**config.mk**
```make
export PLATFORM = ihp-sg13g2
export DESIGN_NAME = csr_trap_regs
export DESIGN_NICKNAME = d
export VERILOG_FILES = /design/src/rtl/csr_trap_regs_pkg.sv /design/src/rtl/csr_cycle_cnt.sv /design/src/rtl/csr_trap_regs.sv
export SDC_FILE = /design/constraint.sdc
export NUM_CORES = 1
export LEC_CHECK = 0
export BUFFER_PORTS_ARGS = -buffer_cell sg13g2_buf_2
export CORE_MARGIN = 30
export CORE_UTILIZATION = 25
export DETAILED_ROUTE_END_ITERATION = 10
export MAX_ROUTING_LAYER = Metal4
export SETUP_SLACK_MARGIN = 0.05
export SLEW_MARGIN = 5
export SYNTH_ARGS = -nofsm -noshare
export SYNTH_HDL_FRONTEND = slang
export SYNTH_SLANG_ARGS = --single-unit
```
**constraint.sdc**
```tcl
create_clock -name clk -period 1.6 [get_ports clk]
set_input_delay 0.16 -clock clk [delete_from_list [all_inputs] [get_ports clk]]
set_output_delay 0.16 -clock clk [all_outputs]
set_load 0.005 [all_outputs]
```
**src/rtl/csr_trap_regs_pkg.sv**
```systemverilog
// Shared constants for the machine-mode trap CSR file: CSR addresses,
// mstatus/mie field positions, default widths and reset values.
package csr_trap_regs_pkg;

  localparam int XLEN_DEF      = 32;
  localparam int PC_SIZE_DEF   = 32;
  localparam int ADDR_SIZE_DEF = 32;

  localparam logic [31:0] MTVEC_RESET_DEF = 32'h0000_0000;

  localparam logic [11:0] CSR_MSTATUS  = 12'h300;
  localparam logic [11:0] CSR_MIE      = 12'h304;
  localparam logic [11:0] CSR_MTVEC    = 12'h305;
  localparam logic [11:0] CSR_MSCRATCH = 12'h340;
  localparam logic [11:0] CSR_MEPC     = 12'h341;
  localparam logic [11:0] CSR_MCAUSE   = 12'h342;
  localparam logic [11:0] CSR_MTVAL    = 12'h343;
  localparam logic [11:0] CSR_MCYCLE   = 12'hB00;
  localparam logic [11:0] CSR_MCYCLEH  = 12'hB80;

  localparam int MSTATUS_MIE_BIT  = 3;
  localparam int MSTATUS_MPIE_BIT = 7;
  localparam int MSTATUS_MPP_LSB  = 11;

  localparam int MIE_MSIE_BIT = 3;
  localparam int MIE_MTIE_BIT = 7;
  localparam int MIE_MEIE_BIT = 11;

  typedef struct packed {
    logic mpie;
    logic mie;
  } mstatus_t;

  // Field order matches the exported mie_r bus {MEIE, MTIE, MSIE}.
  typedef struct packed {
    logic meie;
    logic mtie;
    logic msie;
  } mie_t;

  function automatic logic [31:0] mstatus_pack(input mstatus_t s);
    logic [31:0] v;
    v = '0;
    v[MSTATUS_MIE_BIT]                      = s.mie;
    v[MSTATUS_MPIE_BIT]                     = s.mpie;
    v[MSTATUS_MPP_LSB+1:MSTATUS_MPP_LSB]    = 2'b11;
    return v;
  endfunction

  function automatic logic [31:0] mie_pack(input mie_t s);
    logic [31:0] v;
    v = '0;
    v[MIE_MSIE_BIT] = s.msie;
    v[MIE_MTIE_BIT] = s.mtie;
    v[MIE_MEIE_BIT] = s.meie;
    return v;
  endfunction

endpackage

```
**src/rtl/csr_cycle_cnt.sv**
```systemverilog
// Free-running 2*W-bit cycle counter with independent half writes and a
// stop input; a write in a cycle replaces the increment for that cycle.
module csr_cycle_cnt #(
  parameter int W = 32
) (
  input  logic           clk,
  input  logic           rst_n,
  input  logic           stop_i,
  input  logic           wr_lo_i,
  input  logic           wr_hi_i,
  input  logic [W-1:0]   wdata_i,
  output logic [2*W-1:0] cnt_o
);

  logic [2*W-1:0] cnt_q;
  logic [2*W-1:0] cnt_d;

  always_comb begin
    cnt_d = cnt_q;
    if (wr_lo_i || wr_hi_i) begin
      if (wr_lo_i) cnt_d[W-1:0]   = wdata_i;
      if (wr_hi_i) cnt_d[2*W-1:W] = wdata_i;
    end else if (!stop_i) begin
      // Full-width add carries low into high within the same cycle.
      cnt_d = cnt_q + {{(2*W-1){1'b0}}, 1'b1};
    end
  end

  always_ff @(posedge clk or negedge rst_n) begin
    if (!rst_n) cnt_q <= '0;
    else        cnt_q <= cnt_d;
  end

  assign cnt_o = cnt_q;

endmodule

```
**src/rtl/csr_trap_regs.sv**
```systemverilog
// Machine-mode trap CSR file: trap-commit and MRET updates, software CSR
// access with a combinational read mux, and the mcycle counter.
module csr_trap_regs
  import csr_trap_regs_pkg::*;
#(
  parameter int                 XLEN        = XLEN_DEF,
  parameter int                 PC_SIZE     = PC_SIZE_DEF,
  parameter int                 ADDR_SIZE   = ADDR_SIZE_DEF,
  parameter logic [PC_SIZE-1:0] MTVEC_RESET = PC_SIZE'(MTVEC_RESET_DEF)
) (
  input  logic                 clk,
  input  logic                 rst_n,
  input  logic                 cmt_cause_ena,
  input  logic [XLEN-1:0]      cmt_cause,
  input  logic                 cmt_badaddr_ena,
  input  logic [ADDR_SIZE-1:0] cmt_badaddr,
  input  logic                 cmt_epc_ena,
  input  logic [PC_SIZE-1:0]   cmt_epc,
  input  logic                 cmt_status_ena,
  input  logic                 cmt_mret_ena,
  input  logic                 cycle_stop,
  input  logic [11:0]          csr_idx,
  input  logic                 csr_rd_en,
  input  logic                 csr_wr_en,
  input  logic [XLEN-1:0]      csr_wdata,
  output logic [XLEN-1:0]      csr_rdata,
  output logic                 csr_access_ilgl,
  output logic [PC_SIZE-1:0]   csr_mepc_r,
  output logic [PC_SIZE-1:0]   csr_mtvec_r,
  output logic                 status_mie_r,
  output logic [2:0]           mie_r
);

  localparam logic [PC_SIZE-1:0] EPC_MASK  = ~PC_SIZE'(1);
  localparam logic [PC_SIZE-1:0] TVEC_MASK = ~PC_SIZE'(3);

  mstatus_t             mstatus_q, mstatus_d;
  mie_t                 mie_q, mie_d;
  logic [PC_SIZE-1:0]   mtvec_q, mtvec_d;
  logic [XLEN-1:0]      mscratch_q, mscratch_d;
  logic [PC_SIZE-1:0]   mepc_q, mepc_d;
  logic [XLEN-1:0]      mcause_q, mcause_d;
  logic [ADDR_SIZE-1:0] mtval_q, mtval_d;
  logic [2*XLEN-1:0]    mcycle;

  logic [XLEN-1:0] rdata;
  logic            hit;
  logic            sw_wr;

  always_comb begin
    rdata = '0;
    hit   = 1'b1;
    case (csr_idx)
      CSR_MSTATUS:  rdata = XLEN'(mstatus_pack(mstatus_q));
      CSR_MIE:      rdata = XLEN'(mie_pack(mie_q));
      CSR_MTVEC:    rdata = XLEN'(mtvec_q);
      CSR_MSCRATCH: rdata = mscratch_q;
      CSR_MEPC:     rdata = XLEN'(mepc_q);
      CSR_MCAUSE:   rdata = mcause_q;
      CSR_MTVAL:    rdata = XLEN'(mtval_q);
      CSR_MCYCLE:   rdata = mcycle[XLEN-1:0];
      CSR_MCYCLEH:  rdata = mcycle[2*XLEN-1:XLEN];
      default:      hit   = 1'b0;
    endcase
  end

  assign csr_rdata       = rdata;
  assign csr_access_ilgl = (csr_rd_en || csr_wr_en) && !hit;
  // Unmapped addresses never reach any register.
  assign sw_wr           = csr_wr_en && hit;

  always_comb begin
    mstatus_d  = mstatus_q;
    mie_d      = mie_q;
    mtvec_d    = mtvec_q;
    mscratch_d = mscratch_q;
    mepc_d     = mepc_q;
    mcause_d   = mcause_q;
    mtval_d    = mtval_q;

    if (cmt_status_ena) begin
      mstatus_d.mpie = mstatus_q.mie;
      mstatus_d.mie  = 1'b0;
    end else if (cmt_mret_ena) begin
      mstatus_d.mie  = mstatus_q.mpie;
      mstatus_d.mpie = 1'b1;
    end else if (sw_wr && csr_idx == CSR_MSTATUS) begin
      mstatus_d.mie  = csr_wdata[MSTATUS_MIE_BIT];
      mstatus_d.mpie = csr_wdata[MSTATUS_MPIE_BIT];
    end

    if (cmt_epc_ena)                         mepc_d = cmt_epc & EPC_MASK;
    else if (sw_wr && csr_idx == CSR_MEPC)   mepc_d = PC_SIZE'(csr_wdata) & EPC_MASK;

    if (cmt_cause_ena)                       mcause_d = cmt_cause;
    else if (sw_wr && csr_idx == CSR_MCAUSE) mcause_d = csr_wdata;

    if (cmt_badaddr_ena)                     mtval_d = cmt_badaddr;
    else if (sw_wr && csr_idx == CSR_MTVAL)  mtval_d = ADDR_SIZE'(csr_wdata);

    if (sw_wr && csr_idx == CSR_MIE) begin
      mie_d.meie = csr_wdata[MIE_MEIE_BIT];
      mie_d.mtie = csr_wdata[MIE_MTIE_BIT];
      mie_d.msie = csr_wdata[MIE_MSIE_BIT];
    end
    if (sw_wr && csr_idx == CSR_MTVEC)    mtvec_d    = PC_SIZE'(csr_wdata) & TVEC_MASK;
    if (sw_wr && csr_idx == CSR_MSCRATCH) mscratch_d = csr_wdata;
  end

  always_ff @(posedge clk or negedge rst_n) begin
    if (!rst_n) begin
      mstatus_q  <= '0;
      mie_q      <= '0;
      mtvec_q    <= MTVEC_RESET & TVEC_MASK;
      mscratch_q <= '0;
      mepc_q     <= '0;
      mcause_q   <= '0;
      mtval_q    <= '0;
    end else begin
      mstatus_q  <= mstatus_d;
      mie_q      <= mie_d;
      mtvec_q    <= mtvec_d;
      mscratch_q <= mscratch_d;
      mepc_q     <= mepc_d;
      mcause_q   <= mcause_d;
      mtval_q    <= mtval_d;
    end
  end

  csr_cycle_cnt #(.W(XLEN)) u_cycle_cnt (
    .clk     (clk),
    .rst_n   (rst_n),
    .stop_i  (cycle_stop),
    .wr_lo_i (sw_wr && csr_idx == CSR_MCYCLE),
    .wr_hi_i (sw_wr && csr_idx == CSR_MCYCLEH),
    .wdata_i (csr_wdata),
    .cnt_o   (mcycle)
  );

  assign csr_mepc_r   = mepc_q;
  assign csr_mtvec_r  = mtvec_q;
  assign status_mie_r = mstatus_q.mie;
  assign mie_r        = mie_q;

endmodule
```
### Yosys cells after proc, flatten, opt, wreduce, memory -nomap -nowiden

Index checks and enable logic that the tools add are counted.

| operators by class | value |
|---|---|
| add/subtract/negate cells | 1 |
| multipliers | 0 |
| div/mod/pow operators | 0 |
| magnitude comparators | 0 |
| equality and inequality tests | 12 |
| shifts and indexed selects | 0 |
| mux-type cells | 15 |
| bitwise operators | 0 |
| reductions and logical operators | 21 |

Operators by type and width:

| cell | number |
|---|---|
| $pmux W32 S9 | 1 |
| $mux W32 | 8 |
| $mux W64 | 2 |
| $eq A12 B10 Y1 const B | 7 |
| $add A64 B1 Y64 const B | 1 |
| $eq A12 B12 Y1 const B | 2 |
| $logic_and A1 B1 Y1 | 11 |
| $reduce_or A9 Y1 | 1 |
| $mux W2 | 3 |
| $ne A2 B1 Y1 const B | 3 |
| $reduce_bool A2 Y1 | 3 |
| $reduce_and A2 Y1 | 2 |
| $reduce_bool A3 Y1 | 1 |
| $logic_or A1 B1 Y1 | 2 |
| $logic_not A1 Y1 | 1 |
| $mux W1 | 1 |

| word-level totals | value |
|---|---|
| flip-flop bits (word level) | 227 |
| latch bits | 0 |
| bits in writable memories | 0 |
| memory bits (read-only) | 0 |
| bits of input ports | 150 |
| output and inout bits | 101 |
| memories kept | 0 |

### Depth between registers and ports, before layout

Gate-level depths: netlist of run 1.

| logic depth | value |
|---|---|
| depth in word-level cells | 8 |
| mapped depth | 10 |
| gate-level depth less buffers | 6 |

### Hierarchy

A second synthesis of run 1 with hierarchy kept.

| second synthesis, totals | value |
|---|---|
| cell total of the unflattened synthesis | 1663 |
| area total of the unflattened synthesis | 25829.2 µm² |

Modules (own cells, without submodules):

| module | times used | cells each | area an instance (µm²) | sequential area each (µm²) |
|---|---|---|---|---|
| csr_trap_regs | 1 | 1129 | 18124.0 | 7936.2 |
| csr_cycle_cnt | 1 | 534 | 7705.2 | 3135.3 |

### Least setup slack after synthesis of run 1

No wires, ideal clock.

| path | value |
|---|---|
| path kind | input port to output port |
| from | input port csr_idx[1] |
| to | output port csr_rdata[12] |
| data arrival time | 1.316 ns |
| required time | 1.440 ns |
| path slack | 0.124 ns |
| stages | 6 |
| buffers on the path | 3 |
| cell sequence | buf_1 > buf_1 > buf_1 > mux4_1 > a221oi_1 > o21ai_1 |

| between the ends | value |
|---|---|
| word-level cells in the longest chain between the ends | 2 |
| elaborated cells on any way between the ends | 10 |

Ends and longest elaborated chain:

| what | line | RTL |
|---|---|---|
| start, declared | csr_trap_regs.sv:22 | `input logic [11:0] csr_idx,` |
| $eq A12 B12 Y1 or $eq A12 B10 Y1 (tied branches) | csr_trap_regs.sv:53 | `case (csr_idx)` |
| $pmux W32 S9 (*) | csr_trap_regs.sv:53 |  |
| end, declared | csr_trap_regs.sv:26 | `output logic [XLEN-1:0] csr_rdata,` |

Every way passes the cells marked *; elsewhere a longest branch is shown, timed or not.

### Worst setup path after layout of run 1

| path | value |
|---|---|
| from | register u_cycle_cnt.cnt_q[2], in the netlist u_cycle_cnt.cnt_o[2] |
| to | register u_cycle_cnt.cnt_q[51], in the netlist u_cycle_cnt.cnt_o[51] |

| between the ends | value |
|---|---|
| word-level cells in the longest chain between the ends | 3 |

Ends and longest elaborated chain:

| what | line | RTL |
|---|---|---|
| start, declared | csr_cycle_cnt.sv:15 | `logic [2*W-1:0] cnt_q;` |
| start signal, assigned | csr_cycle_cnt.sv:31 | `else cnt_q <= cnt_d;` |
| $add A64 B1 Y64 | csr_cycle_cnt.sv:25 | `cnt_d = cnt_q + {{(2*W-1){1'b0}}, 1'b1};` |
| $mux W64 | csr_cycle_cnt.sv:23 | `end else if (!stop_i) begin` |
| $mux W64 | csr_cycle_cnt.sv:20 | `if (wr_lo_i \|\| wr_hi_i) begin` |

No other way between the ends. The select of a mux whose other input is x is not followed.
A chain may end at the register's enable or synchronous reset.

==> results of run 1 <==
## cells in the mapped netlist (all sizes together), types with 31 or more instances
library cell,n,share of area
a21oi,131,0.049
mux4,31,0.049
nand3,34,0.013
nand2,62,0.019
o21ai,101,0.038
nor3,50,0.020
buf,149,0.054
mux2,191,0.14
dfrbpq,226,0.46
inv,51,0.011
nor2,104,0.032
a22oi,47,0.021
## state kept, by name (all words and copies together), names as in the netlist
register,flops
u_cycle_cnt.cnt_o,64
mtval_q,32
mie_r,3
mscratch_q,32
mstatus_q,1
csr_mtvec_r,30
csr_mepc_r,31
mcause_q,32
status_mie_r,1
## cell families after synthesis
group	count (synthesis)	share of synthesized area
and+or+nand+nor	399	0.1541
AOI/OAI and AO/OA	315	0.1291
DFF	226	0.4576
muxes	222	0.1920
buffers and inverters	200	0.06569
xor gates and xnor gates	2	0.001200
other	1	0.0002999
## per-stage QoR
stage / hold slack, ps / instances / cell area (µm²) / worst slack [ps]
final: 84.17 / 1856 / 31310 / -33.09
after floorplan: 257.0 / 1367 / 24210 / 123.5
after detailed placement: 279.9 / 1780 / 28410 / -93.16
after global placement: 272.2 / 1779 / 28410 / -54.65
after CTS: 37.12 / 1840 / 30560 / -12.10
after global routing: 32.53 / 1856 / 31310 / -110.1
## layout by cell type, fill, tap and decap left out, types with 3 or more instances in the layout
cell type	count
buf_2	303
dfrbpq_1	224
buf_1	205
mux2_1	191
a21oi_1	127
o21ai_1	101
nor2_1	96
nand2_1	61
buf_16	53
inv_1	51
buf_8	50
a22oi_1	47
nor3_1	37
nand3_1	34
mux4_1	31
buf_4	27
and2_1	26
a221oi_1	26
nand4_1	23
nor2b_1	21
nor4_2	17
nor3_2	13
and4_1	12
and3_1	10
nand3b_1	9
nor2_2	8
nand2b_1	8
a21o_1	8
nor4_1	6
or4_1	6
or2_1	5
a21oi_2	4
tielo	3
## repair_timing
action	CTS	global route
setup buffers	19	18
gates cloned	0	0
endpoints found under the setup margin	59	140
gates resized for setup	19	85
pin swaps	23	56
## area by class of cell
cell class,instances,area share
Tie cell,3,0.0006954
Clock buffer,42,0.06085
Timing Repair Buffer,596,0.2014
Inverter,51,0.008866
Sequential cell,226,0.3537
Multi-Input combinational cell,938,0.3744
## power by group through the flow
| stage | Sequential [mW] | Clock [mW] | Combinational (mW) |
|---|---|---|---|
| floorplan | 8.21 | 0 | 0.855 |
| global placement | 8.25 | 0 | 1.48 |
| detailed placement | 8.26 | 0 | 1.51 |
| CTS | 8.21 | 5.73 | 1.52 |
| global route | 8.24 | 5.94 | 1.70 |
| finish | 8.22 | 5.74 | 1.57 |
## final timing paths
| kind | endpoint | cells past startpoint |
|---|---|---|
| worst max-delay path | u_cycle_cnt.cnt_o[51] | 10 |
| worst min-delay path | csr_mepc_r[29] | 2 |
| worst max register to register | u_cycle_cnt.cnt_o[51] | 10 |
| worst min register to register | mscratch_q[31] | 2 |
| max in group asynchronous | u_cycle_cnt.cnt_o[16] | 5 |
| min in group asynchronous | mscratch_q[22] | 1 |
## per-layer routing
layer,wire (µm),vias up,track usage,part of all wire
Metal1,-,6141,-,-
Metal5,0,-,-,0
Metal4,4018,0,0.002320,0.051
Metal3,38440,550,0.1265,0.49
Metal2,36600,6165,0.1626,0.46
## worst max-delay path, stage by stage (launching register included)
cell      delay (ps)
dfrbpq_1         180
nand4_1          150
buf_4            120
nor4_2           180
buf_2            170
nand4_1          160
buf_4            140
buf_8             80
nor3_2           140
a221oi_1         110
a21oi_1           80
==> summary.md, run 1 <==
| Metric | Value |
|---|---|
| CTS tree | built |
| Share of cells above drive strength 1 | 0.2613 |
| Initial antenna violation count | 0 |
| Outcome | complete, but fails checks |
| Nets | between 2k and 2.5k |
| Slew Limit Fails | 0 |
| DR vias/cell | 6.927 |
| Clock latency at the later pin of the worst-skew pair | between 200 and 300 ps |
| Final core utilization | 0.3253 |
| Area taken by multi-input logic gates | around 12000 µm² |
| Antenna Violating Nets Remaining | 0 |
| Routability congestion estimate | ~0.73 |
| Data arrival, critical path | ~1800 ps |
| Static Leak | between 4000 and 5000 nW |
| Total core area | roughly 96000 µm² |
| Largest net degree at the start of global routing | 9 |
| Die Wd | 371.1 µm |
| Min-delay src | cmt_epc[29] |
| Max Cap Violations | 0 |
| Number of global-route vias before repair | roughly 13k |
| Die Footprint | ~140000 µm² |
| Detailed Route WL | 79.07 mm |
| Setup crit start kind | register |
| Syn Inst Count | 1365 |
| Max_slew headroom | 0.8587 |
| Boundary Pins | 251 |
| Combinational group share of total power | 0.101 |
| Max-fanout violation count | 0 |
| Clock sinks | roughly 230 |
| R2R Path Start | u_cycle_cnt.cnt_o[2] |
| FF+latch area | 11080 µm² |
| Failing checks | negative setup slack |
| Unrepaired setup endpoints after global routing | true |
| Clk pwr share | 0.370 |
| DR WL/cell | roughly 43 µm |
| Kind of critical path | register to register |
| Fin. Hold Viols | 0 |
| FF+latch count, synth | 226 |
| CTS buffer count | 38 |
| Setup Skew | around 12 ps |
| Critical path origin | u_cycle_cnt.cnt_o[2] |
| Drt initial violations | 915 |
| Psw | 2.922 mW |
| Worst Tran Pin Value | 354.2 ps |
| HP Class | input port to register |
| Register area share after synthesis | 0.4576 |
| First-pass GRT wire length | between 100 and 150 mm |
| Worst vdd ir | between 6000 and 7000 µV |
| Clock-pin slew on the worst setup and hold paths | ~20 ps |
| Root Buffer | buf_16 |
| Switching part of the total | 0.1882 |
| DRT Pass-1 Iters | 5 |
| Flop pwr share | 0.529 |
| Reg2reg setup slack | -30 ps |
| Total GRT Usage | 0.09942 |
| Setup TNS | -200.2 ps |
| Internal power | approximately 13 mW |
| Data required, critical path | roughly 1700 ps |
| Maximum buffer depth of the clock tree | 3 |
| Max Fclk | 612.3 MHz |
| Syn. warnings | 1 |
| Fill count | slightly above 6k |
| Rows | 82 |
| Area growth from synthesis to layout | 29.38% |
| # Taps | 0 |
| Worst-path fanout max | 6 |
| Top FF cell, synth | dfrbpq_1 |
| Minimum clock period | 1633 ps |
| Hold buffers post-CTS | 0 |
| Critical path capture point type | register |
| Diode count | 0 |
| PortBufs | 246 |
| Synthesized area | approximately 24000 µm² |
| H-tree Lvls | 3 |
| Synth Area per Inst | approximately 18 µm² |
| Die Height | ~370 µm |
| Post-DP HPWL | ~64 mm |
| Residual overflow from global routing | 0 |
| Final WS setup | -33.09 ps |
| Endpoints failing setup | 11 |
| DRC | 0 |
| Final worst-path cycle share | 1.021 |
| Pwr Total | between 15 and 20 mW |
| Pwr dens | slightly below 500 nW/µm² |
| Initial Util | 0.2514 |
| Post-synth cell types | 36 |
| DR vias | roughly 13k |
Note: power is estimated with default switching activity, not from simulation.
==> inputs of run 2 (changes only) <==
Settings changed: ABC_AREA set to 1.
Clock period 1.6 ns to 1.9 ns, I/O delays scaled along.
==> summary.md, run 2 <==
| Metric | Value |
|---|---|
| Diode count | 0 (unchanged) |
| Number of global-route vias before repair | 13.28k (+1.8%) |
| DP Worst Slack | -240.7 ps (-147.6 ps) |
| Final WS setup | -336.6 ps (-303.5 ps) |
| Commonest non-fill, non-tap cell in the layout | buf_2 |
| Die Wd | 359.9 µm (-3.0%) |
| Initial antenna violation count | 0 (unchanged) |
| Fill count | 5858 (-5.5%) |
| Count leader, synth | nand2_1 |
| H-tree Lvls | 3 (unchanged) |
| Routability congestion estimate | 0.7430 (+2.1%) |
| Combinational group share of total power | 0.110 (+0.009) |
| Metal4 WL post-DR | 2.137 mm (-47%) |
| Data required, critical path | 2030 ps (+290 ps) |
| Detailed Route WL | 79.75 mm (+0.87%) |
| Max Cap Violations | 0 (unchanged) |
| Synthesized area | 22490 µm² (-7.1%) |
| Area growth from synthesis to layout | 29.87% |
| Flop pwr share | 0.534 (+0.005) |
| Residual overflow from global routing | 0 (unchanged) |
| Drt initial violations | 795 (-13%) |
| Commonest cells after routing, fill and taps aside | buf_2 (320), nand2_1 (247), dfrbpq_1 (223), buf_1 (201), o21ai_1 (168) |
| Metal2 WL | 28.31 mm (-23%) |
| Worst path buffer plus inverter count | 4 (unchanged) |
| DR vias/cell | 6.308 (-8.9%) |
| Data arrival, critical path | 2370 ps (+600 ps) |
| Max FFs per register | 64 (unchanged) |
| Design area | 29200 µm² (-6.7%) |
| Setup Skew | 8.637 ps (-3.244 ps) |
| CP max stage cell | dfrbpq_2 |
| DRT Pass-1 Iters | 5 (unchanged) |
| Hold slack | 116.4 ps (+32.22 ps) |
| Die Height | 359.9 µm (-3.0%) |
| Reg2reg setup slack | -340 ps (-300 ps) |
| Syn Inst Count | 1516 (+11%) |
| Clk pwr share | 0.356 (-0.014) |
| Unrepaired setup endpoints after global routing | true |
| Hold buffers post-CTS | 0 (unchanged) |
| Fin. Hold Viols | 0 (unchanged) |
| Top FF cell, synth | dfrbpq_1 |
| Top cell by count, worst path | nor3_2 |
| Crit-path cells | nand2_2 -> nor3_2 -> nand4_1 -> buf_2 -> nor3_2 -> nand4_1 -> buf_2 -> nor3_2 -> nand4_1 -> buf_2 -> nor3_2 -> buf_1 -> nand4_1 -> nor3_2 -> nand3_1 -> nand2b_1 -> nand3_1 -> a21oi_1 |
| Max incr delay on CP | 180 ps (about the same) |
| CTS buffer count | 38 (unchanged) |
| Final core utilization | 0.3265 (+0.001263) |
| Nets | 2174 (+8.5%) |
| Worst vdd ir | 10700 µV (+73%) |
| CTS tree | built |
| Failing checks | negative setup slack |
| Worst-path fanout max | 3 (-3) |
| Internal power | 10.68 mW (-15%) |
| DRC | 0 (unchanged) |
| Post-layout instance count excluding filler cells | 2026 (+9.2%) |
| Minimum clock period | 2237 ps (+603.5 ps) |
| Setup TNS | -7342 ps (-7142 ps) |
| Final worst-path cycle share | 1.177 (+0.1565) |
| Post-Place Cells | 1947 (+9.4%) |
| Slew Limit Fails | 0 (unchanged) |
| Die Footprint | 129500 µm² (-5.9%) |
| Cell taking the most area after synthesis | dfrbpq_1 |
| Metal3 wire length | 49.31 mm (+28%) |
| Setup crit start kind | register |
| HP Class | input port to register |
| Area contributors post-synth | dfrbpq_1 (49%), nand2_1 (8.8%), o21ai_1 (6.8%), a22oi_1 (5.1%), mux2_1 (4.4%) |
| Clock sinks | 226 (unchanged) |
| First-pass GRT wire length | 109.5 mm (-0.50%) |
| Share of Yosys cell area claimed by the top area cell type | 0.4924 (+0.03486) |
| Pwr dens | 458.5 nW/µm² (-7.6%) |
| Clock latency at the later pin of the worst-skew pair | 260 ps (about the same) |
| Syn. warnings | 1 (unchanged) |
| Synth cell count leaders | nand2_1 (273), dfrbpq_1 (226), o21ai_1 (168) |
| Kind of critical path | register to register |
| Critical path capture point type | register |
| Endpoints failing setup | 37 (+26) |
| Post-DP Area | 26670 µm² (-6.1%) |
| Max_slew headroom | 0.8640 (+0.005298) |
| DR vias | 12.78k (-0.58%) |
| DR WL/cell | 39.37 µm (-7.6%) |
| Boundary Pins | 251 (unchanged) |
| Outcome | complete, but fails checks |
| Post-synth cell types | 31 (-14%) |
| Max Fclk | 447.1 MHz (-27%) |
| Maximum buffer depth of the clock tree | 3 (unchanged) |
| Worst Tran Pin Value | 340.9 ps (-13.29 ps) |
| Max-fanout violation count | 0 (unchanged) |
| Clock-pin slew on the worst setup and hold paths | 30 ps (about the same) |
| Rows | 79 (-3.7%) |
| # Taps | 0 (unchanged) |
| Total core area | 89440 µm² (-7.1%) |
| Psw | 2.705 mW (-7.4%) |
| Share of cells above drive strength 1 | 0.2478 (-0.01354) |
| Total GRT Usage | 0.1075 (+0.008087) |
| Post-DP HPWL | 67.62 mm (+5.0%) |
| Initial Util | 0.2514 (about the same) |
| Register area share after synthesis | 0.4924 (+0.03486) |
| Root Buffer | buf_16 |
| Static Leak | 3960 nW (-7.7%) |
| Largest net degree at the start of global routing | 9 (unchanged) |
| Antenna Violating Nets Remaining | 0 (unchanged) |
| CP delay by family, top | simple AND/OR/NAND/NOR gates |
| Pwr Total | 13.39 mW (-14%) |
| FF+latch count, synth | 226 (unchanged) |
| PortBufs | 246 (unchanged) |
| Synth Area per Inst | 14.83 µm² (-16%) |
| Switching part of the total | 0.2020 (+0.01384) |
## run 2: cell count changes after synthesis, sizes merged, moves of 15 or more
cell,change
mux2,-136
buf,-49
inv,+107
nor2b,-21
mux4,-31
and2,-25
nor3,-32
a21oi,-32
nand4,+15
nand2,+215
o21ai,+67
nor2,+26
a22oi,+59
nand3,+31
## run 2: timing repair
action,4_1_cts,5_1_grt
resized for setup,36,59
endpoints found under the setup margin,56,85
setup buffers,16,42
pin swaps,16,32
## run 2: metal layers
layer   share of wire  GRT usage  vias up
Metal3           0.62     0.1737      360
Metal5              0          -        -
Metal1              -          -     6422
Metal2           0.35     0.1310     5999
Metal4          0.027  0.0009201        0
## run 2: final cells by class
cell class                      count  area, µm²  share of cell area
Sequential cell                   226      11080              0.3793
Multi-Input combinational cell   1031       9966              0.3413
Timing Repair Buffer              566       5309              0.1818
Inverter                          158      925.3             0.03168
Tie cell                            3      21.77           0.0007455
Clock buffer                       42       1905             0.06523
## run 2: power groups by stage
stage | combinational, mW | clock (mW) | sequential (mW)
floorplan | 0.770 | 0 | 7.08
global placement | 1.36 | 0 | 7.17
detailed placement | 1.39 | 0 | 7.18
CTS | 1.41 | 4.75 | 7.14
global route | 1.60 | 4.92 | 7.18
finish | 1.47 | 4.77 | 7.15
## run 2: cells by family after synthesis
kind of cell	Yosys count	share of synthesized area
xor gates and xnor gates	6	0.003874
DFF	226	0.4924
other	1	0.0003228
muxes	55	0.04438
buffers and inverters	258	0.07408
AOI/OAI and AO/OA	415	0.1860
and+or+nand+nor	555	0.1989
## run 2: final timing paths
path | startpoint | to | cells past startpoint
min reg2reg | mscratch_q[23] | mscratch_q[23] | 2
min | cmt_epc[22] | csr_mepc_r[22] | 3
max in group asynchronous | rst_n | u_cycle_cnt.cnt_o[26] | 5
min in group asynchronous | rst_n | csr_mepc_r[29] | 1
max | u_cycle_cnt.cnt_o[0] | u_cycle_cnt.cnt_o[60] | 18
max reg2reg | u_cycle_cnt.cnt_o[0] | u_cycle_cnt.cnt_o[60] | 18
## run 2: worst min-delay path: stages
cell and delay, ps:
buf_2 60, inv_1 30, a221oi_1 60
==> inputs of run 3 (changes only) <==
Settings changed: PLACE_DENSITY_LB_ADDON set to 0.05.
==> summary.md, run 3 (same netlist as run 2, synthesis figures left out) <==
| Metric | Value |
|---|---|
| Outcome | complete, but fails checks |
| Failing checks | negative setup slack |
| Total GRT Usage | 0.1187 (+0.01123) |
| Setup Skew | 8.235 ps (-0.4019 ps) |
| Clock latency at the later pin of the worst-skew pair | 280 ps (+20 ps) |
| Total core area | 89440 µm² (unchanged) |
| Diode count | 0 (unchanged) |
| DRC | 0 (unchanged) |
| Worst vdd ir | 5169 µV (-52%) |
| Share of cells above drive strength 1 | 0.2236 (-0.02415) |
| Minimum clock period | 2211 ps (-25.59 ps) |
| Boundary Pins | 251 (unchanged) |
| Psw | 2.806 mW (+3.7%) |
| Endpoints failing setup | 34 (-8.1%) |
| Max FFs per register | 64 (unchanged) |
| Critical path capture point type | register |
| Initial Util | 0.2514 (unchanged) |
| Max Cap Violations | 0 (unchanged) |
| Kind of critical path | register to register |
| DR vias/cell | 6.065 (-3.9%) |
| DR vias | 12.42k (-2.8%) |
| Post-Place Cells | 1981 (+1.7%) |
| Maximum buffer depth of the clock tree | 3 (unchanged) |
| Post-layout instance count excluding filler cells | 2048 (+1.1%) |
| Switching part of the total | 0.2078 (+0.005759) |
| HP Class | input port to register |
| DR WL/cell | 42.28 µm (+7.4%) |
| DRT Pass-1 Iters | 4 (-1) |
| First-pass GRT wire length | 117.8 mm (+7.6%) |
| Area growth from synthesis to layout | 30.29% |
| Rows | 79 (unchanged) |
| Max_slew headroom | 0.8731 (+0.009063) |
| Unrepaired setup endpoints after global routing | true |
| Hold buffers post-CTS | 0 (unchanged) |
| PortBufs | 246 (unchanged) |
| Largest net degree at the start of global routing | 9 (unchanged) |
| Detailed Route WL | 86.59 mm (+8.6%) |
| Max incr delay on CP | 180 ps (about the same) |
| Root Buffer | buf_16 |
| Clock sinks | 226 (unchanged) |
| Final core utilization | 0.3276 (+0.001055) |
| Static Leak | 3906 nW (-1.4%) |
| CP max stage cell | dfrbpq_1 |
| Setup TNS | -6462 ps (+880.1 ps) |
| Max Fclk | 452.3 MHz (+1.2%) |
| Crit-path cells | inv_1 -> nor3_2 -> nand4_1 -> nor3_2 -> nand4_1 -> buf_2 -> nor3_2 -> nand4_1 -> buf_2 -> nor3_2 -> nand4_1 -> buf_1 -> inv_2 -> nand3_1 -> buf_4 -> buf_1 -> buf_8 -> a21oi_2 -> o21ai_1 -> a22oi_1 |
| Die Footprint | 129500 µm² (unchanged) |
| CTS buffer count | 38 (unchanged) |
| Antenna Violating Nets Remaining | 0 (unchanged) |
| Combinational group share of total power | 0.110 (about the same) |
| Die Wd | 359.9 µm (unchanged) |
| Setup crit start kind | register |
| Number of global-route vias before repair | 13.74k (+3.5%) |
| Final worst-path cycle share | 1.164 (-0.01347) |
| Pwr dens | 460.9 nW/µm² (+0.51%) |
| Fin. Hold Viols | 0 (unchanged) |
| Fill count | 6061 (+3.5%) |
| CTS tree | built |
| Commonest cells after routing, fill and taps aside | buf_2 (302), nand2_1 (261), buf_1 (238), dfrbpq_1 (224), o21ai_1 (168) |
| Drt initial violations | 429 (-46%) |
| Initial antenna violation count | 0 (unchanged) |
| Routability congestion estimate | 0.6778 (-8.8%) |
| Nets | 2196 (+1.0%) |
| Post-DP HPWL | 73.05 mm (+8.0%) |
| Max-fanout violation count | 0 (unchanged) |
| DP Worst Slack | -298.9 ps (-58.13 ps) |
| Die Height | 359.9 µm (unchanged) |
| Flop pwr share | 0.529 (-0.005) |
| Worst Tran Pin Value | 318.2 ps (-22.72 ps) |
| Data arrival, critical path | 2360 ps (about the same) |
| Internal power | 10.69 mW (+0.11%) |
| Clock-pin slew on the worst setup and hold paths | 30 ps (about the same) |
| Data required, critical path | 2050 ps (+20 ps) |
| Slew Limit Fails | 0 (unchanged) |
| Residual overflow from global routing | 0 (unchanged) |
| H-tree Lvls | 3 (unchanged) |
| Commonest non-fill, non-tap cell in the layout | buf_2 |
| Worst-path fanout max | 3 (unchanged) |
| # Taps | 0 (unchanged) |
| Final WS setup | -311.0 ps (+25.59 ps) |
| Clk pwr share | 0.361 (+0.005) |
| Pwr Total | 13.50 mW (+0.84%) |
==> run 3: cell type report <==
cell class,count,area (µm²),area share
tie cells,3,21.77,0.0007431
inverters,158,912.6,0.03115
multi-input cells,1031,9908,0.3382
flip-flops and latches,226,11080,0.3780
clock buffers,42,1905,0.06502
repair buffers,588,5476,0.1869
==> run 3: path summary, 6_finish.rpt <==
kind | from | endpoint | slack [ps] | cells after the start
setup / recovery | u_cycle_cnt.cnt_o[3] | u_cycle_cnt.cnt_o[49] | -310 | 20
hold / removal | cmt_epc[13] | csr_mepc_r[13] | 100 | 3
setup reg to reg | u_cycle_cnt.cnt_o[3] | u_cycle_cnt.cnt_o[49] | -310 | 20
hold reg to reg | mscratch_q[11] | mscratch_q[11] | 290 | 2
max in group asynchronous | rst_n | mtval_q[18] | 990 | 4
min in group asynchronous | rst_n | u_cycle_cnt.cnt_o[2] | 320 | 2
==> run 3: power by group through the flow <==
stage               combinational, mW  clock [mW]  sequential, mW
finish                           1.49        4.87            7.14
global route                     1.66        5.09            7.19
CTS                              1.49        4.90            7.15
detailed placement               1.47           0            7.19
global placement                 1.49           0            7.20
floorplan                       0.770           0            7.08
==> run 3: repair_timing <==
| item | CTS | global route |
|---|---|---|
| resized for setup | 19 | 43 |
| endpoints found under the setup margin | 62 | 78 |
| pin swaps | 12 | 30 |
| setup buffers | 10 | 18 |
==> run 3: routing by layer <==
metal   up-vias  wire (µm)  track usage
Metal5        -          0            -
Metal4        0        653            0
Metal3      103      50150       0.1817
Metal2     5845      35790       0.1585
Metal1     6474          -            -
==> run 3: stage by stage <==
step                      cell area (µm²)  hold WS (ps)
after floorplan                     22540         267.9
after global placement              26890         279.1
after detailed placement            26890         282.2
after CTS                           28930         45.76
after global routing                29300         55.21
final                               29300         101.5
==> run 3: critical path: cells and delay by family (launching register included) <==
family                 cells  cell delay (ps)
flip-flops                 1              180
AND/OR/NAND/NOR            9             1040
AO/OA/AOI/OAI              3              170
buffers and inverters      8              680
